===== src/rtl/gate2_tester_pkg.sv =====
// Shared types and truth-table constants for the 2-input gate tester.
// Also holds the width rule used to size the settle timer.
package gate_test_pkg;

  typedef enum logic [1:0] {
    IDLE  = 2'd0,
    WAIT  = 2'd1,
    CHECK = 2'd2
  } state_t;

  // Expected y indexed by {a,b}: bit0 = a0b0 ... bit3 = a1b1
  localparam logic [3:0] TT_NOR2  = 4'b0001;
  localparam logic [3:0] TT_AND2  = 4'b1000;
  localparam logic [3:0] TT_OR2   = 4'b1110;
  localparam logic [3:0] TT_NAND2 = 4'b0111;
  localparam logic [3:0] TT_XOR2  = 4'b0110;

  function automatic int timer_width(input int settle);
    return (settle < 1) ? 1 : $clog2(settle + 1);
  endfunction

endpackage


===== src/rtl/gate2_tester_if.sv =====
// Pin bundle between the tester and the gate under test.
// The tester drives a/b and consumes y; the gate does the reverse.
interface gate2_tester_if;
  logic a;
  logic b;
  logic y;

  modport master (output a, output b, input y);
  modport slave  (input a, input b, output y);
endinterface


===== src/rtl/gate2_tester_settle_timer.sv =====
// Loadable down-counter that stops at zero; used to hold each vector
// for the settle time before the compare cycle.
module settle_timer #(
  parameter int W = 1
) (
  input  logic         clk,
  input  logic         rst,
  input  logic         load,
  input  logic [W-1:0] load_val,
  output logic         zero,
  output logic         expiring
);

  logic [W-1:0] cnt_q;
  logic [W-1:0] cnt_d;

  always_comb begin
    cnt_d = cnt_q;
    if (load) begin
      cnt_d = load_val;
    end else if (cnt_q != '0) begin
      cnt_d = cnt_q - 1'b1;
    end
  end

  always_ff @(posedge clk) begin
    if (rst) begin
      cnt_q <= '0;
    end else begin
      cnt_q <= cnt_d;
    end
  end

  assign zero     = (cnt_q == '0);
  // Reaches zero on the next edge
  assign expiring = (cnt_q == W'(1));

endmodule


===== src/rtl/gate2_tester.sv =====
// Stimulus/response engine: sweeps {a,b} through 00..11, samples y after a
// settle time and compares against TRUTH, reporting per-vector results.
module gate2_tester
  import gate_test_pkg::*;
#(
  parameter logic [3:0] TRUTH  = TT_NOR2,
  parameter int         SETTLE = 2,
  parameter int         ITER   = 1
) (
  input  logic                  clk,
  input  logic                  rst,
  input  logic                  start,
  gate2_tester_if.master        gate,
  output logic                  busy,
  output logic                  done,
  output logic                  pass,
  output logic [3:0]            fail_vec,
  output logic [7:0]            err_count
);

  localparam int              TW        = timer_width(SETTLE);
  localparam logic [TW-1:0]   SETTLE_V  = TW'(SETTLE);
  localparam logic [7:0]      LAST_ITER = 8'(ITER - 1);
  // With no settle time a vector is compared in the very cycle it is driven
  localparam state_t          VEC_ENTRY = (SETTLE == 0) ? CHECK : WAIT;

  state_t      state_q, state_d;
  logic [1:0]  idx_q, idx_d;
  logic [7:0]  iter_q, iter_d;
  logic        done_q, done_d;
  logic        pass_q, pass_d;
  logic [3:0]  fail_q, fail_d;
  logic [7:0]  err_q, err_d;
  logic        tmr_load;
  logic        tmr_zero;
  logic        tmr_expiring;

  settle_timer #(.W(TW)) u_timer (
    .clk      (clk),
    .rst      (rst),
    .load     (tmr_load),
    .load_val (SETTLE_V),
    .zero     (tmr_zero),
    .expiring (tmr_expiring)
  );

  always_comb begin
    state_d  = state_q;
    idx_d    = idx_q;
    iter_d   = iter_q;
    done_d   = 1'b0;
    pass_d   = pass_q;
    fail_d   = fail_q;
    err_d    = err_q;
    tmr_load = 1'b0;

    case (state_q)
      IDLE: begin
        if (start) begin
          state_d  = VEC_ENTRY;
          idx_d    = 2'd0;
          iter_d   = 8'd0;
          pass_d   = 1'b0;
          fail_d   = 4'd0;
          err_d    = 8'd0;
          tmr_load = 1'b1;
        end
      end

      WAIT: begin
        if (tmr_expiring || tmr_zero) begin
          state_d = CHECK;
        end
      end

      CHECK: begin
        if (gate.y != TRUTH[idx_q]) begin
          fail_d[idx_q] = 1'b1;
          if (err_q != 8'hFF) begin
            err_d = err_q + 8'd1;
          end
        end
        idx_d = idx_q + 2'd1;
        if (idx_q == 2'd3) begin
          iter_d = iter_q + 8'd1;
        end
        if (idx_q == 2'd3 && iter_q == LAST_ITER) begin
          state_d = IDLE;
          done_d  = 1'b1;
          pass_d  = (err_d == 8'd0);
        end else begin
          state_d  = VEC_ENTRY;
          tmr_load = 1'b1;
        end
      end

      default: begin
        state_d = IDLE;
      end
    endcase
  end

  always_ff @(posedge clk) begin
    if (rst) begin
      state_q <= IDLE;
      idx_q   <= 2'd0;
      iter_q  <= 8'd0;
      done_q  <= 1'b0;
      pass_q  <= 1'b0;
      fail_q  <= 4'd0;
      err_q   <= 8'd0;
    end else begin
      state_q <= state_d;
      idx_q   <= idx_d;
      iter_q  <= iter_d;
      done_q  <= done_d;
      pass_q  <= pass_d;
      fail_q  <= fail_d;
      err_q   <= err_d;
    end
  end

  assign busy      = (state_q != IDLE);
  assign gate.a    = busy & idx_q[1];
  assign gate.b    = busy & idx_q[0];
  assign done      = done_q;
  assign pass      = pass_q;
  assign fail_vec  = fail_q;
  assign err_count = err_q;

endmodule


===== src/flat_wrapper.sv =====
// flat-port wrapper written by rule: the top's interface ports become plain ports
module gate2_tester_flat import gate_test_pkg::*;
#(
  parameter logic [3:0] TRUTH  = TT_NOR2,
  parameter int         SETTLE = 2,
  parameter int         ITER   = 1
)
  (clk, rst, start, busy, done, pass, fail_vec, err_count, gate_a, gate_b, gate_y);
  gate2_tester_if gate_i ();
  input  logic clk;
  input  logic rst;
  input  logic start;
  output logic busy;
  output logic done;
  output logic pass;
  output logic [3:0] fail_vec;
  output logic [7:0] err_count;
  output wire logic [$bits(gate_i.a)-1:0] gate_a;
  output wire logic [$bits(gate_i.b)-1:0] gate_b;
  input wire logic [$bits(gate_i.y)-1:0] gate_y;
  assign gate_a = gate_i.a;
  assign gate_b = gate_i.b;
  assign gate_i.y = gate_y;
  gate2_tester #(.TRUTH(TRUTH), .SETTLE(SETTLE), .ITER(ITER)) u_core (.clk(clk), .rst(rst), .start(start), .gate(gate_i), .busy(busy), .done(done), .pass(pass), .fail_vec(fail_vec), .err_count(err_count));
endmodule

===== config.mk =====
export PLATFORM = ihp-sg13g2
export DESIGN_NAME = gate2_tester_flat
export DESIGN_NICKNAME = d
export VERILOG_FILES = /design/src/rtl/gate2_tester_pkg.sv /design/src/rtl/gate2_tester_if.sv /design/src/rtl/gate2_tester_settle_timer.sv /design/src/rtl/gate2_tester.sv /design/src/flat_wrapper.sv
export SDC_FILE = /design/constraint.sdc
export NUM_CORES = 1
export LEC_CHECK = 0
export BUFFER_PORTS_ARGS = -buffer_cell sg13g2_buf_2
export CAP_MARGIN = 20
export CORE_ASPECT_RATIO = 1.1
export CORE_MARGIN = 25
export CORE_UTILIZATION = 40
export CTS_CLUSTER_DIAMETER = 30
export DETAILED_ROUTE_END_ITERATION = 10
export HOLD_SLACK_MARGIN = 0.15
export SYNTH_ARGS = -nofsm -noshare
export SYNTH_HDL_FRONTEND = slang
export SYNTH_SLANG_ARGS = --single-unit

===== constraint.sdc =====
create_clock -name clk -period 1.4 [get_ports clk]
set_input_delay 0 -clock clk [delete_from_list [all_inputs] [get_ports clk]]
set_output_delay 0 -clock clk [all_outputs]
set_load 0.01 [all_outputs]

After elaboration in Yosys (flattened, before gate mapping)

Cells that the tools add are included.

Output and inout bits: 17
Input port bits: 4
Bits in registers: 28

Reduce and logical (&&, ||, !) cells: 18
Equal/unequal tests: 11
$add $sub $neg: 4
Order comparisons: 2
Multiplexer cells: 29
Bitwise operators: 4

Operator list:

| cell                                                                    | count |
|---|---|
| 8-bit 2-to-1 mux                                                        | 5 |
| 8-bit one-hot mux with 2 select lines                                   | 2 |
| 8-bit by 1-bit adder with 8-bit output, second input constant           | 2 |
| 8-bit logical NOT                                                       | 2 |
| 2-bit 2-to-1 mux                                                        | 5 |
| 3-bit AND reduction                                                     | 3 |
| 1-bit 2-to-1 mux                                                        | 8 |
| 4-bit 2-to-1 mux                                                        | 2 |
| 2-bit by 1-bit inequality test with 1-bit output, second input constant | 4 |
| 8-bit inequality test, second input constant                            | 1 |
| 4-bit one-hot mux with 2 select lines                                   | 1 |
| 2-bit nonzero test                                                      | 4 |
| 2-bit one-hot mux with 3 select lines                                   | 1 |
| 2-bit by 1-bit equality test with 1-bit output, second input constant   | 2 |
| 2-bit equality test, second input constant                              | 2 |
| 2-bit logical NOT                                                       | 2 |
| 4-bit bitwise OR                                                        | 1 |
| 1-bit one-hot mux with 2 select lines                                   | 2 |
| 2-bit one-hot mux with 2 select lines                                   | 1 |
| 2-bit AND reduction                                                     | 2 |
| 2-bit OR reduction                                                      | 2 |
| 2-bit by 3-bit < comparator with 1-bit output, second input constant    | 1 |
| 2-bit by 1-bit adder with 2-bit output, second input constant           | 1 |
| 1-bit AND                                                               | 2 |
| other kinds (9)                                                         | 10 |

Longest topological paths before layout

Gate-level depths: netlist of the first run.

Word-level depth: 8
Gate-level depth with buffers: 7

Cells and area by module

From an unflattened synthesis of the first run, not the netlist that was laid out.

Cell total of the unflattened synthesis: 183
Area, all modules: 2,902.9 µm²

By module, submodules not included:

| module       | times used | cells an instance | area an instance (µm²) |
|---|---|---|---|
| gate2_tester | 1          | 171               | 2,712.4 |
| settle_timer | 1          | 12                | 190.5 |

Worst setup path before layout of the first run

Ideal clock, no wire load.

Path kind: register to register
From: reg u_core.idx_q[1]
To: reg u_core.err_q[6] (netlist: u_core.err_count[6])
Setup time: 0.127 ns
Stages on the path, launching flop included: 7
Period minus slack after synthesis: 1.038 ns
Slack: 0.362 ns
Arrival: 0.912 ns
Data required time: 1.273 ns
Path through: dfrbpq_1 > buf_8 > or3_2 > a21oi_2 > and4_2 > a21o_1 > a21oi_1

Longest elaborated chain between the ends: 6

RTL lines:

| what                                      | line                | RTL |
|---|---|---|
| start, declared                           | gate2_tester.sv:28  | `logic [1:0] idx_q, idx_d;` |
| start signal, assigned                    | gate2_tester.sv:114 | `idx_q <= idx_d;` |
| 1-bit binary-select mux with 2-bit select | gate2_tester.sv:77  | `if (gate.y != TRUTH[idx_q]) begin` |
| 1-bit 2-to-1 mux (not written as such)    | gate2_tester.sv:77  |  |
| 1-bit inequality test                     | gate2_tester.sv:77  |  |
| 8-bit 2-to-1 mux                          | gate2_tester.sv:77  |  |
| 8-bit 2-to-1 mux                          | gate2_tester.sv:57  | `case (state_q)` |
| 8-bit one-hot mux with 2 select lines     | gate2_tester.sv:57  |  |
| end signal, assigned                      | gate2_tester.sv:119 | `err_q <= err_d;` |
| end, declared                             | gate2_tester.sv:33  | `logic [7:0] err_q, err_d;` |

No other way between the ends. The select of a mux whose other input is x is not followed.
A chain may end at the register's enable or synchronous reset.

Worst setup path after layout of the first run

From: reg u_core.state_q[0]
To: reg u_core.pass_q (netlist: u_core.pass)

Longest elaborated chain between the ends: 3
Elaborated cells on any way between the ends: 7
Those cells by class: eq/ne: 3; mux: 1; reduce/logical: 3

RTL lines:

| what                                                                                     | line                | RTL |
|---|---|---|
| start, declared                                                                          | gate2_tester.sv:27  | `state_t state_q, state_d;` |
| start signal, assigned                                                                   | gate2_tester.sv:113 | `state_q <= state_d;` |
| 2-bit equality test / 2-bit logical NOT (equally long branches)                          | gate2_tester.sv:57  |  |
| 2-bit by 1-bit inequality test with 1-bit output (no line), or another cell as far along | n/a                 |  |
| 3-bit AND reduction (no line)                                                            | n/a                 |  |
| end signal, assigned                                                                     | gate2_tester.sv:117 | `pass_q <= pass_d;` |
| end, declared                                                                            | gate2_tester.sv:31  | `logic pass_q, pass_d;` |

Parallel ways exist; a longest one is shown, timed or not.

==> results.json, run 1 <==
{
  "clkTransAtPathRegs_ps": 50,
  "dr.pass1.iters": 4,
  "synthCells": 166,
  "ys_types": 30,
  "ys_seq_area_frac": 0.508,
  "cts_buffers": 5,
  "fin_util": 0.487,
  "cts.repair.resized": 0,
  "finalSetupTns_ps": 0,
  "dieArea_mm2": 0.0175,
  "ant_nets": 0,
  "cp.arrival_ps": 1250,
  "netlist_top_cells_count": "28 x dfrbpq_1, 17 x nand2_1, 15 x nor2_1, 13 x o21ai_1, 11 x a21oi_1",
  "dpl.hpwl_mm": 3.64,
  "instances_no_fill": 221,
  "drc": 0,
  "viasPerCell": 5.62,
  "post-route-min-period_ps": 1180,
  "wl_per_cell_um": 20.9,
  "hold_ws_ps": 265,
  "register_area_mm2": 0.00137,
  "portBuffers": 20,
  "synth_area_mm2": 0.00270,
  "cp-start-kind": "register",
  "hp-class": "register to register",
  "critPathRequiredTime_ps": 1470,
  "cts.path.max_buffers": 2,
  "yosys-top-cells-area": "dfrbpq_1 51%, nand2_1 4.6%, o21ai_1 4.4%",
  "maxCapViolations": 0,
  "fin_nets": 227,
  "intPower_uw": 1260,
  "h-tree-depth": 2,
  "nWellTaps": 0,
  "wl_metal4_um": 41,
  "dieHeight_um": 136,
  "cts-root-buf": "buf_4",
  "num-fill-cells": 403,
  "grt_max_degree": 9,
  "combPwrFrac": 0.062,
  "grt_pass1_vias": 1251,
  "finalHoldViolCount": 0,
  "route.layer.metal2.wl_mm": 2.58,
  "synth_top_area_frac": 0.508,
  "via_count": 1241,
  "powerDensity_mw_per_mm2": 471,
  "ys.flop_type": "dfrbpq_1",
  "ys_warn_count": 1,
  "grt-ovfl-total": 0,
  "setup_violations": 0,
  "clock_latency_ps": 200,
  "drtIter0Drc": 82,
  "cts_setup_buffers": 0,
  "avgSynthCellArea_um2": 16.3,
  "leakage_uw": 0.215,
  "peakVddDrop_uv": 7150,
  "rsz0062_at_grt": "no",
  "dp.cells": 213,
  "fin_area_mm2": 0.00315,
  "grt_use_total": 0.0391,
  "slew_violations": 0,
  "drive_gt1_frac": 0.136,
  "io_pins": 21,
  "crit_path_end_kind": "register",
  "status": "complete, no violations",
  "yosys.area.top_type": "dfrbpq_1",
  "p_clk_frac": 0.196,
  "start_util": 0.418,
  "cts_sinks": 28,
  "antenna_found_initial": 0,
  "worstMarginPinSlew_ps": 264,
  "multi_input_area_mm2": 0.00118,
  "crit_fanout": 8,
  "final.period_utilization": 0.843,
  "dieWidth_um": 128,
  "cts_tree": "built",
  "drv_fanout": 0,
  "netSwitchingFraction": 0.152,
  "synthToLayoutAreaGrowth_pct": 16.7,
  "wl_mm": 4.62,
  "place_area_mm2": 0.00303,
  "gp_congestion": 0.511,
  "seqPwrFrac": 0.742,
  "max_freq_ghz": 0.847,
  "switching_power_uw": 225,
  "diodes": 0,
  "yosysMostFrequentCell": "dfrbpq_1",
  "fin_skew_ps": 4.04,
  "crit_type": "register to register",
  "rows": 22,
  "coreArea_mm2": 0.00647,
  "dr_wl_metal3_mm": 2.01,
  "synth-seq-cells": 28,
  "relSlewSlack": 0.895,
  "grt_pass1_wl_mm": 7.56
}
==> repair_timing <==
item	4_1_cts	5_1_grt
setup endpoints to repair	0	0
endpoints found under the hold margin	11	0
hold buffers	3	0
==> metrics by stage <==
step	worst slack (ps)	power, µW
after floorplan	362	1180
after global placement	237	1200
after detailed placement	227	1200
after CTS	208	1500
after global routing	88.2	1540
final	219	1490
==> sequential cells by signal (all words and copies together) (netlist names) <==
signal                count
u_core.pass               1
u_core.done               1
u_core.fail_vec           4
u_core.err_count          8
u_core.state_q            2
u_core.u_timer.cnt_q      2
u_core.iter_q             8
u_core.idx_q              2
==> cell usage in the layout (no fill, tap or decap), drive strengths merged, types with 2 or more instances in the layout <==
| master | synthesis | layout |
|---|---|---|
| nand4 | 4 | 4 |
| nand2 | 17 | 17 |
| a221oi | 3 | 3 |
| and4 | 3 | 3 |
| and2 | 7 | 7 |
| xnor2 | 2 | 2 |
| dfrbpq | 28 | 28 |
| buf | 7 | 32 |
| nand3b | 2 | 2 |
| inv | 8 | 8 |
| nand2b | 10 | 10 |
| a21oi | 12 | 12 |
| tiehi | 1 | 28 |
| a22oi | 3 | 3 |
| nand3 | 9 | 9 |
| nor3 | 3 | 3 |
| dlygate4sd3 | 0 | 3 |
| a21o | 3 | 3 |
| nor4 | 7 | 7 |
| o21ai | 13 | 13 |
| xor2 | 5 | 5 |
| nor2 | 16 | 16 |
==> critical path, stage by stage (launching register included) <==
cell and delay, ps:
dfrbpq_1 240, nand2b_1 230, nand2b_1 140, buf_1 160, nand2_1 140, nand3_1 100, o21ai_1 40
==> logic make-up after synthesis <==
group / count (synthesis) / synth area share
AND/OR/NAND/NOR: 81 / 0.271
AO/OA/AOI/OAI: 34 / 0.128
flip-flops: 28 / 0.508
buffers and inverters: 15 / 0.0524
XOR/XNOR: 7 / 0.0376
other: 1 / 0.00269
==> power groups by stage <==
stage	sequential, µW	combinational (µW)	clock (µW)
after CTS	1100	91.1	309
after floorplan	1110	69.3	0
after detailed placement	1120	85.5	0
after global placement	1120	85.5	0
final	1100	91.8	291
after global routing	1100	103	336
==> per-layer routing <==
| layer | GRT usage | part of all wire |
|---|---|---|
| Metal4 | 0 | 0.0089 |
| Metal5 | 0 | 0 |
| Metal3 | 0.0613 | 0.43 |
| Metal2 | 0.0992 | 0.56 |
==> path summary, 6_finish.rpt <==
check / from / cells past startpoint / endpoint / slack (ps)
min reg2reg: u_core.u_timer.cnt_q[0] / 1 / u_core.u_timer.cnt_q[0] / 260
min: u_core.u_timer.cnt_q[0] / 1 / u_core.u_timer.cnt_q[0] / 260
max reg2reg: u_core.state_q[0] / 6 / u_core.pass / 220
max: u_core.state_q[0] / 6 / u_core.pass / 220
==> final cells by class <==
class | count | share of cell area
Multi-Input combinational cell | 122 | 0.374
Timing Repair Buffer | 30 | 0.0892
Clock buffer | 5 | 0.0230
Sequential cell | 28 | 0.435
Tie cell | 28 | 0.0645
Inverter | 8 | 0.0138
Note: power is estimated with default switching activity, not from simulation.
==> run 2, diff against run 1 <==
==> constraint.sdc (replaced) <==
create_clock -name clk -period 1.1 [get_ports clk]
set_input_delay 0 -clock clk [delete_from_list [all_inputs] [get_ports clk]]
set_output_delay 0 -clock clk [all_outputs]
set_load 0.01 [all_outputs]
==> run 2 against run 1 <==
Cell count up 7.7%. Sequential share of layout area down 2.0 points. Core utilization up 2.6 points. Die area unchanged. Highest routed layer is now Metal5. Non-clock buffer count up 17. Critical path depth up 1. Wire length up 9.3%. Largest cell class unchanged. Via count up 6.4%. Sequential power up 27%. Sequential cell count unchanged.
==> results.json, run 2 (synthesis results as in run 1) <==
{
  "status": "complete, no violations",
  "drc": 0,
  "regToRegStartpoint": "u_core.idx_q[1]",
  "synthToLayoutAreaGrowth_pct": 22.9,
  "cp-endpoint": "u_core.err_count[6]",
  "power_uw": 1910,
  "rows": 22,
  "crit_fanout": 5,
  "clkTransAtPathRegs_ps": 50,
  "drtIter0Drc": 70,
  "finalHoldViolCount": 0,
  "netSwitchingFraction": 0.157,
  "wl_mm": 5.05,
  "gp_congestion": 0.511,
  "cp-start-kind": "primary input",
  "crit_cells": 7,
  "io_pins": 21,
  "cts_buffers": 5,
  "p_clk_frac": 0.196,
  "worstPathCellList": "dlygate4sd3_1, buf_2, or3_2, a21oi_2, and4_2, a21o_1, a21oi_1",
  "switching_power_uw": 300,
  "regToRegEndpoint": "u_core.err_count[6]",
  "nWellTaps": 0,
  "grt_pass1_vias": 1336,
  "relSlewSlack": 0.920,
  "powerDensity_mw_per_mm2": 577,
  "cp_top_family": "buffers and inverters",
  "mostFrequentLayoutCell": "tiehi",
  "fin_util": 0.513,
  "reg2reg_depth": 5,
  "max_freq_ghz": 0.942,
  "cts_sinks": 28,
  "cp.arrival_ps": 1140,
  "maxCapViolations": 0,
  "crit_type": "primary input to register",
  "crit_buf_inv": 2,
  "wl_per_cell_um": 21.2,
  "dp.cells": 225,
  "ant_nets": 0,
  "final.period_utilization": 0.966,
  "drv_fanout": 0,
  "portBuffers": 20,
  "cts-root-buf": "buf_4",
  "setup_violations": 0,
  "drive_gt1_frac": 0.168,
  "dieHeight_um": 136,
  "fin_nets": 244,
  "dieArea_mm2": 0.0175,
  "startpoint": "gate_y",
  "critPathRequiredTime_ps": 1180,
  "grt-ovfl-total": 0,
  "fin_skew_ps": 3.75,
  "crit_slowest_cell": "dlygate4sd3_1",
  "dieWidth_um": 128,
  "crit_path_end_kind": "register",
  "peakVddDrop_uv": 8490,
  "grt_pass1_wl_mm": 8.10,
  "start_util": 0.418,
  "hp-class": "register to register",
  "cts.path.max_buffers": 2,
  "cts_tree": "built",
  "viasPerCell": 5.55,
  "critPathMaxStageDelay_ps": 360,
  "h-tree-depth": 2,
  "slew_violations": 0,
  "clock_latency_ps": 200,
  "grt_use_total": 0.0417,
  "diodes": 0,
  "instances_no_fill": 238,
  "finalSetupTns_ps": 0,
  "combPwrFrac": 0.071,
  "worstMarginPinSlew_ps": 201,
  "seqPwrFrac": 0.733,
  "antenna_found_initial": 0,
  "intPower_uw": 1610,
  "mostFrequentLayoutCells": "28 x tiehi, 25 x dfrbpq_1, 22 x buf_2, 22 x buf_1, 17 x nand2_1",
  "dpl.hpwl_mm": 3.92,
  "grt_max_degree": 9,
  "reg2reg_setup_slack_ps": 70,
  "via_count": 1321,
  "post-route-min-period_ps": 1060,
  "leakage_uw": 0.208,
  "dr.pass1.iters": 4,
  "coreArea_mm2": 0.00647
}
==> run 2: cell types whose count changed in the layout (fill, tap and decap cells not counted), moves of 2 or more <==
cell / delta
nor4_2: +2
dfrbpq_2: +3
buf_2: +2
nor4_1: -2
buf_1: +15
dfrbpq_1: -3
==> run 2: power groups by stage <==
| stage | Sequential [µW] | Combinational, µW | Clock [µW] |
|---|---|---|---|
| final | 1400 | 136 | 375 |
| after global routing | 1400 | 153 | 425 |
| after CTS | 1400 | 129 | 394 |
| after detailed placement | 1420 | 122 | 0 |
| after global placement | 1420 | 120 | 0 |
| after floorplan | 1420 | 88.2 | 0 |
==> run 2: worst register-to-register path, stage delays in order, from the launching register on <==
cell and delay, ps:
dfrbpq_2 210, or3_2 220, a21oi_2 90, and4_2 220, a21o_1 120, a21oi_1 60
==> run 2: how the worst min path moves through the flow <==
stage / to / start / slack (ps) / cells after the start
after floorplan: u_core.fail_vec[1] / gate_y / 120 / 2
after global placement: u_core.iter_q[1] / rst / 200 / 2
after detailed placement: u_core.idx_q[0] / rst / 210 / 2
after CTS: u_core.u_timer.cnt_q[0] / u_core.u_timer.cnt_q[0] / 270 / 1
after global routing: u_core.u_timer.cnt_q[0] / u_core.u_timer.cnt_q[0] / 290 / 1
final: u_core.u_timer.cnt_q[0] / u_core.u_timer.cnt_q[0] / 270 / 1
==> run 2: metal layers <==
layer | share of wire | global-route usage | wire length [µm] | up-vias
Metal5 | 0.00040 | 0 | 2 | -
Metal3 | 0.42 | 0.0613 | 2100 | 17
Metal2 | 0.57 | 0.111 | 2900 | 582
Metal4 | 0.010 | 0 | 53 | 2
Metal1 | - | - | - | 720
==> run 2: cell type report <==
class | instances | area, µm²
clock buffers | 5 | 72.6
fillers | 388 | 3150
inverters | 8 | 45.4
multi-input cells | 122 | 1210
flip-flops and latches | 28 | 1380
tie cells | 28 | 203
repair buffers | 47 | 408
==> run 2: repair_timing <==
item,4_1_cts,5_1_grt
setup buffers,0,5
hold endpoints to repair,10,0
hold buffers,3,0
endpoints found under the setup margin,0,13
gates resized for setup,0,8
==> run 2: through the flow <==
stage / hold WS, ps / instance area [µm²] / worst slack (ps)
after global routing: 290 / 3320 / -1.97
after CTS: 266 / 3240 / 37.6
after detailed placement: 205 / 3120 / 56.5
final: 267 / 3320 / 37.9
after floorplan: 119 / 2900 / 61.5
after global placement: 205 / 3120 / 55.4
==> run 3, diff against run 2 <==
==> constraint.sdc (replaced) <==
create_clock -name clk -period 1.05 [get_ports clk]
set_input_delay 0 -clock clk [delete_from_list [all_inputs] [get_ports clk]]
set_output_delay 0 -clock clk [all_outputs]
set_load 0.01 [all_outputs]
==> run 3 against run 2 <==
Via count rose by 2.2%. Hold slack barely moved. Sequential cell count did not move. Wire length fell by 2.0%. Global-route usage fell by 0.15 points. Worst setup slack improved by 1.7 ps. Clock power rose by 6.7%. Clock skew barely moved.
==> results.json, run 3 (synthesis results as in run 1) <==
{
  "status": "complete, no violations",
  "diodes": 0,
  "h-tree-depth": 2,
  "dieArea_mm2": 0.0175,
  "max_freq_ghz": 0.990,
  "gp_congestion": 0.505,
  "register_area_mm2": 0.00138,
  "finalHoldViolCount": 0,
  "cts.path.max_buffers": 2,
  "hold-path-cell-count": 1,
  "crit_fanout": 3,
  "worstMarginPinSlew_ps": 212,
  "place_ws_ps": 21.2,
  "cts_buffers": 5,
  "drv_fanout": 0,
  "dr.pass1.iters": 4,
  "setup_violations": 0,
  "antenna_found_initial": 0,
  "grt_use_total": 0.0402,
  "relSlewSlack": 0.916,
  "hold_path_startpoint": "u_core.u_timer.cnt_q[0]",
  "hold-path-endpoint": "u_core.u_timer.cnt_q[0]",
  "switching_power_uw": 321,
  "cp-start-kind": "primary input",
  "io_pins": 21,
  "regToRegEndpoint": "u_core.err_count[0]",
  "regToRegStartpoint": "u_core.idx_q[0]",
  "crit_type": "primary input to register",
  "wl_mm": 4.95,
  "intPower_uw": 1700,
  "dieHeight_um": 136,
  "p_clk_frac": 0.198,
  "reg2reg_setup_slack_ps": 60,
  "dpl.hpwl_mm": 3.82,
  "grt_pass1_vias": 1341,
  "wl_per_cell_um": 19.9,
  "rows": 22,
  "grt_max_degree": 9,
  "grt-ovfl-total": 0,
  "instances_no_fill": 249,
  "viasPerCell": 5.42,
  "drive_gt1_frac": 0.189,
  "clock_latency_ps": 200,
  "timing.final.ws_setup_ps": 39.6,
  "num-fill-cells": 387,
  "drtIter0Drc": 74,
  "drc": 0,
  "combPwrFrac": 0.073,
  "hold_ws_ps": 267,
  "fin_skew_ps": 3.77,
  "fin_nets": 255,
  "critPathRequiredTime_ps": 1130,
  "multi_input_area_mm2": 0.00122,
  "cts-root-buf": "buf_4",
  "cts_sinks": 28,
  "leakage_uw": 0.203,
  "portBuffers": 20,
  "seqPwrFrac": 0.729,
  "coreArea_mm2": 0.00647,
  "reg2reg_depth": 7,
  "mostFrequentLayoutCells": "29 x buf_1, 28 x tiehi, 26 x buf_2",
  "dieWidth_um": 128,
  "mostFrequentLayoutCell": "buf_1",
  "cp.arrival_ps": 1090,
  "slew_violations": 0,
  "finalSetupTns_ps": 0,
  "clkTransAtPathRegs_ps": 50,
  "nWellTaps": 0,
  "hp-class": "register to register",
  "dp.cells": 232,
  "synthToLayoutAreaGrowth_pct": 26.6,
  "peakVddDrop_uv": 5500,
  "post-route-min-period_ps": 1010,
  "via_count": 1350,
  "ant_nets": 0,
  "final.period_utilization": 0.962,
  "maxCapViolations": 0,
  "powerDensity_mw_per_mm2": 591,
  "rsz0062_at_grt": "yes",
  "netSwitchingFraction": 0.159,
  "crit_path_end_kind": "register",
  "start_util": 0.418,
  "cts_tree": "built",
  "grt_pass1_wl_mm": 7.83
}
[run 3: changes by cell type in the layout (fill, tap and decap cells not counted), sizes merged]
cell / previous run / this run
buf: 49 / 60
[run 3: layout make-up]
| type | count | area share |
|---|---|---|
| flip-flops and latches | 28 | 0.404 |
| multi-input cells | 122 | 0.358 |
| repair buffers | 58 | 0.145 |
| tie cells | 28 | 0.0594 |
| clock buffers | 5 | 0.0212 |
| inverters | 8 | 0.0127 |
[run 3: repair_timing]
action / 4_1_cts / 5_1_grt
endpoints found under the setup margin: 1 / 20
setup buffers: 0 / 9
endpoints found under the hold margin: 8 / 0
gates resized for setup: 1 / 11
pin swaps: 0 / 9
hold buffers: 3 / 0
[run 3: power groups by stage]
stage | clock network (µW) | logic, µW | registers, µW
after global routing | 448 | 165 | 1470
after detailed placement | 0 | 129 | 1490
after CTS | 409 | 136 | 1470
after global placement | 0 | 129 | 1490
final | 400 | 148 | 1470
after floorplan | 0 | 92.4 | 1490
[run 3: through the flow]
stage | util | cell area [µm²] | total power, µW
2_1_floorplan | - | 2900 | 1580
5_1_grt | 0.529 | 3420 | 2080
3_5_place_dp | 0.491 | 3180 | 1620
6_report | 0.529 | 3420 | 2020
3_3_place_gp | 0.491 | 3180 | 1620
4_1_cts | 0.512 | 3310 | 2010
[run 3: worst max-delay path by stage]
stage                                 start             endpoint  slack, ps  cells after the start
final                                gate_y  u_core.err_count[0]         40                      9
after global placement     u_core.iter_q[0]          u_core.pass         20                      4
after detailed placement   u_core.iter_q[0]          u_core.pass         20                      4
after floorplan             u_core.idx_q[1]  u_core.err_count[6]         10                      6
after global routing      u_core.state_q[1]      u_core.idx_q[1]        -20                      5
after CTS                 u_core.state_q[0]          u_core.done         20                      4
[run 3: worst max-delay path: stages]
cell and delay [ps]:
dlygate4sd3_1 360, buf_2 90, or3_2 190, buf_2 100, a21oi_2 80, buf_1 100, nand2b_1 60, nand2_1 40
a22oi_1 60
[run 3: routing by layer]
| metal | up-vias | wire length [µm] | track usage |
|---|---|---|---|
| Metal1 | 744 | - | - |
| Metal5 | - | 8 | 0 |
| Metal2 | 575 | 2830 | 0.105 |
| Metal3 | 29 | 1980 | 0.0611 |
| Metal4 | 2 | 129 | 0 |
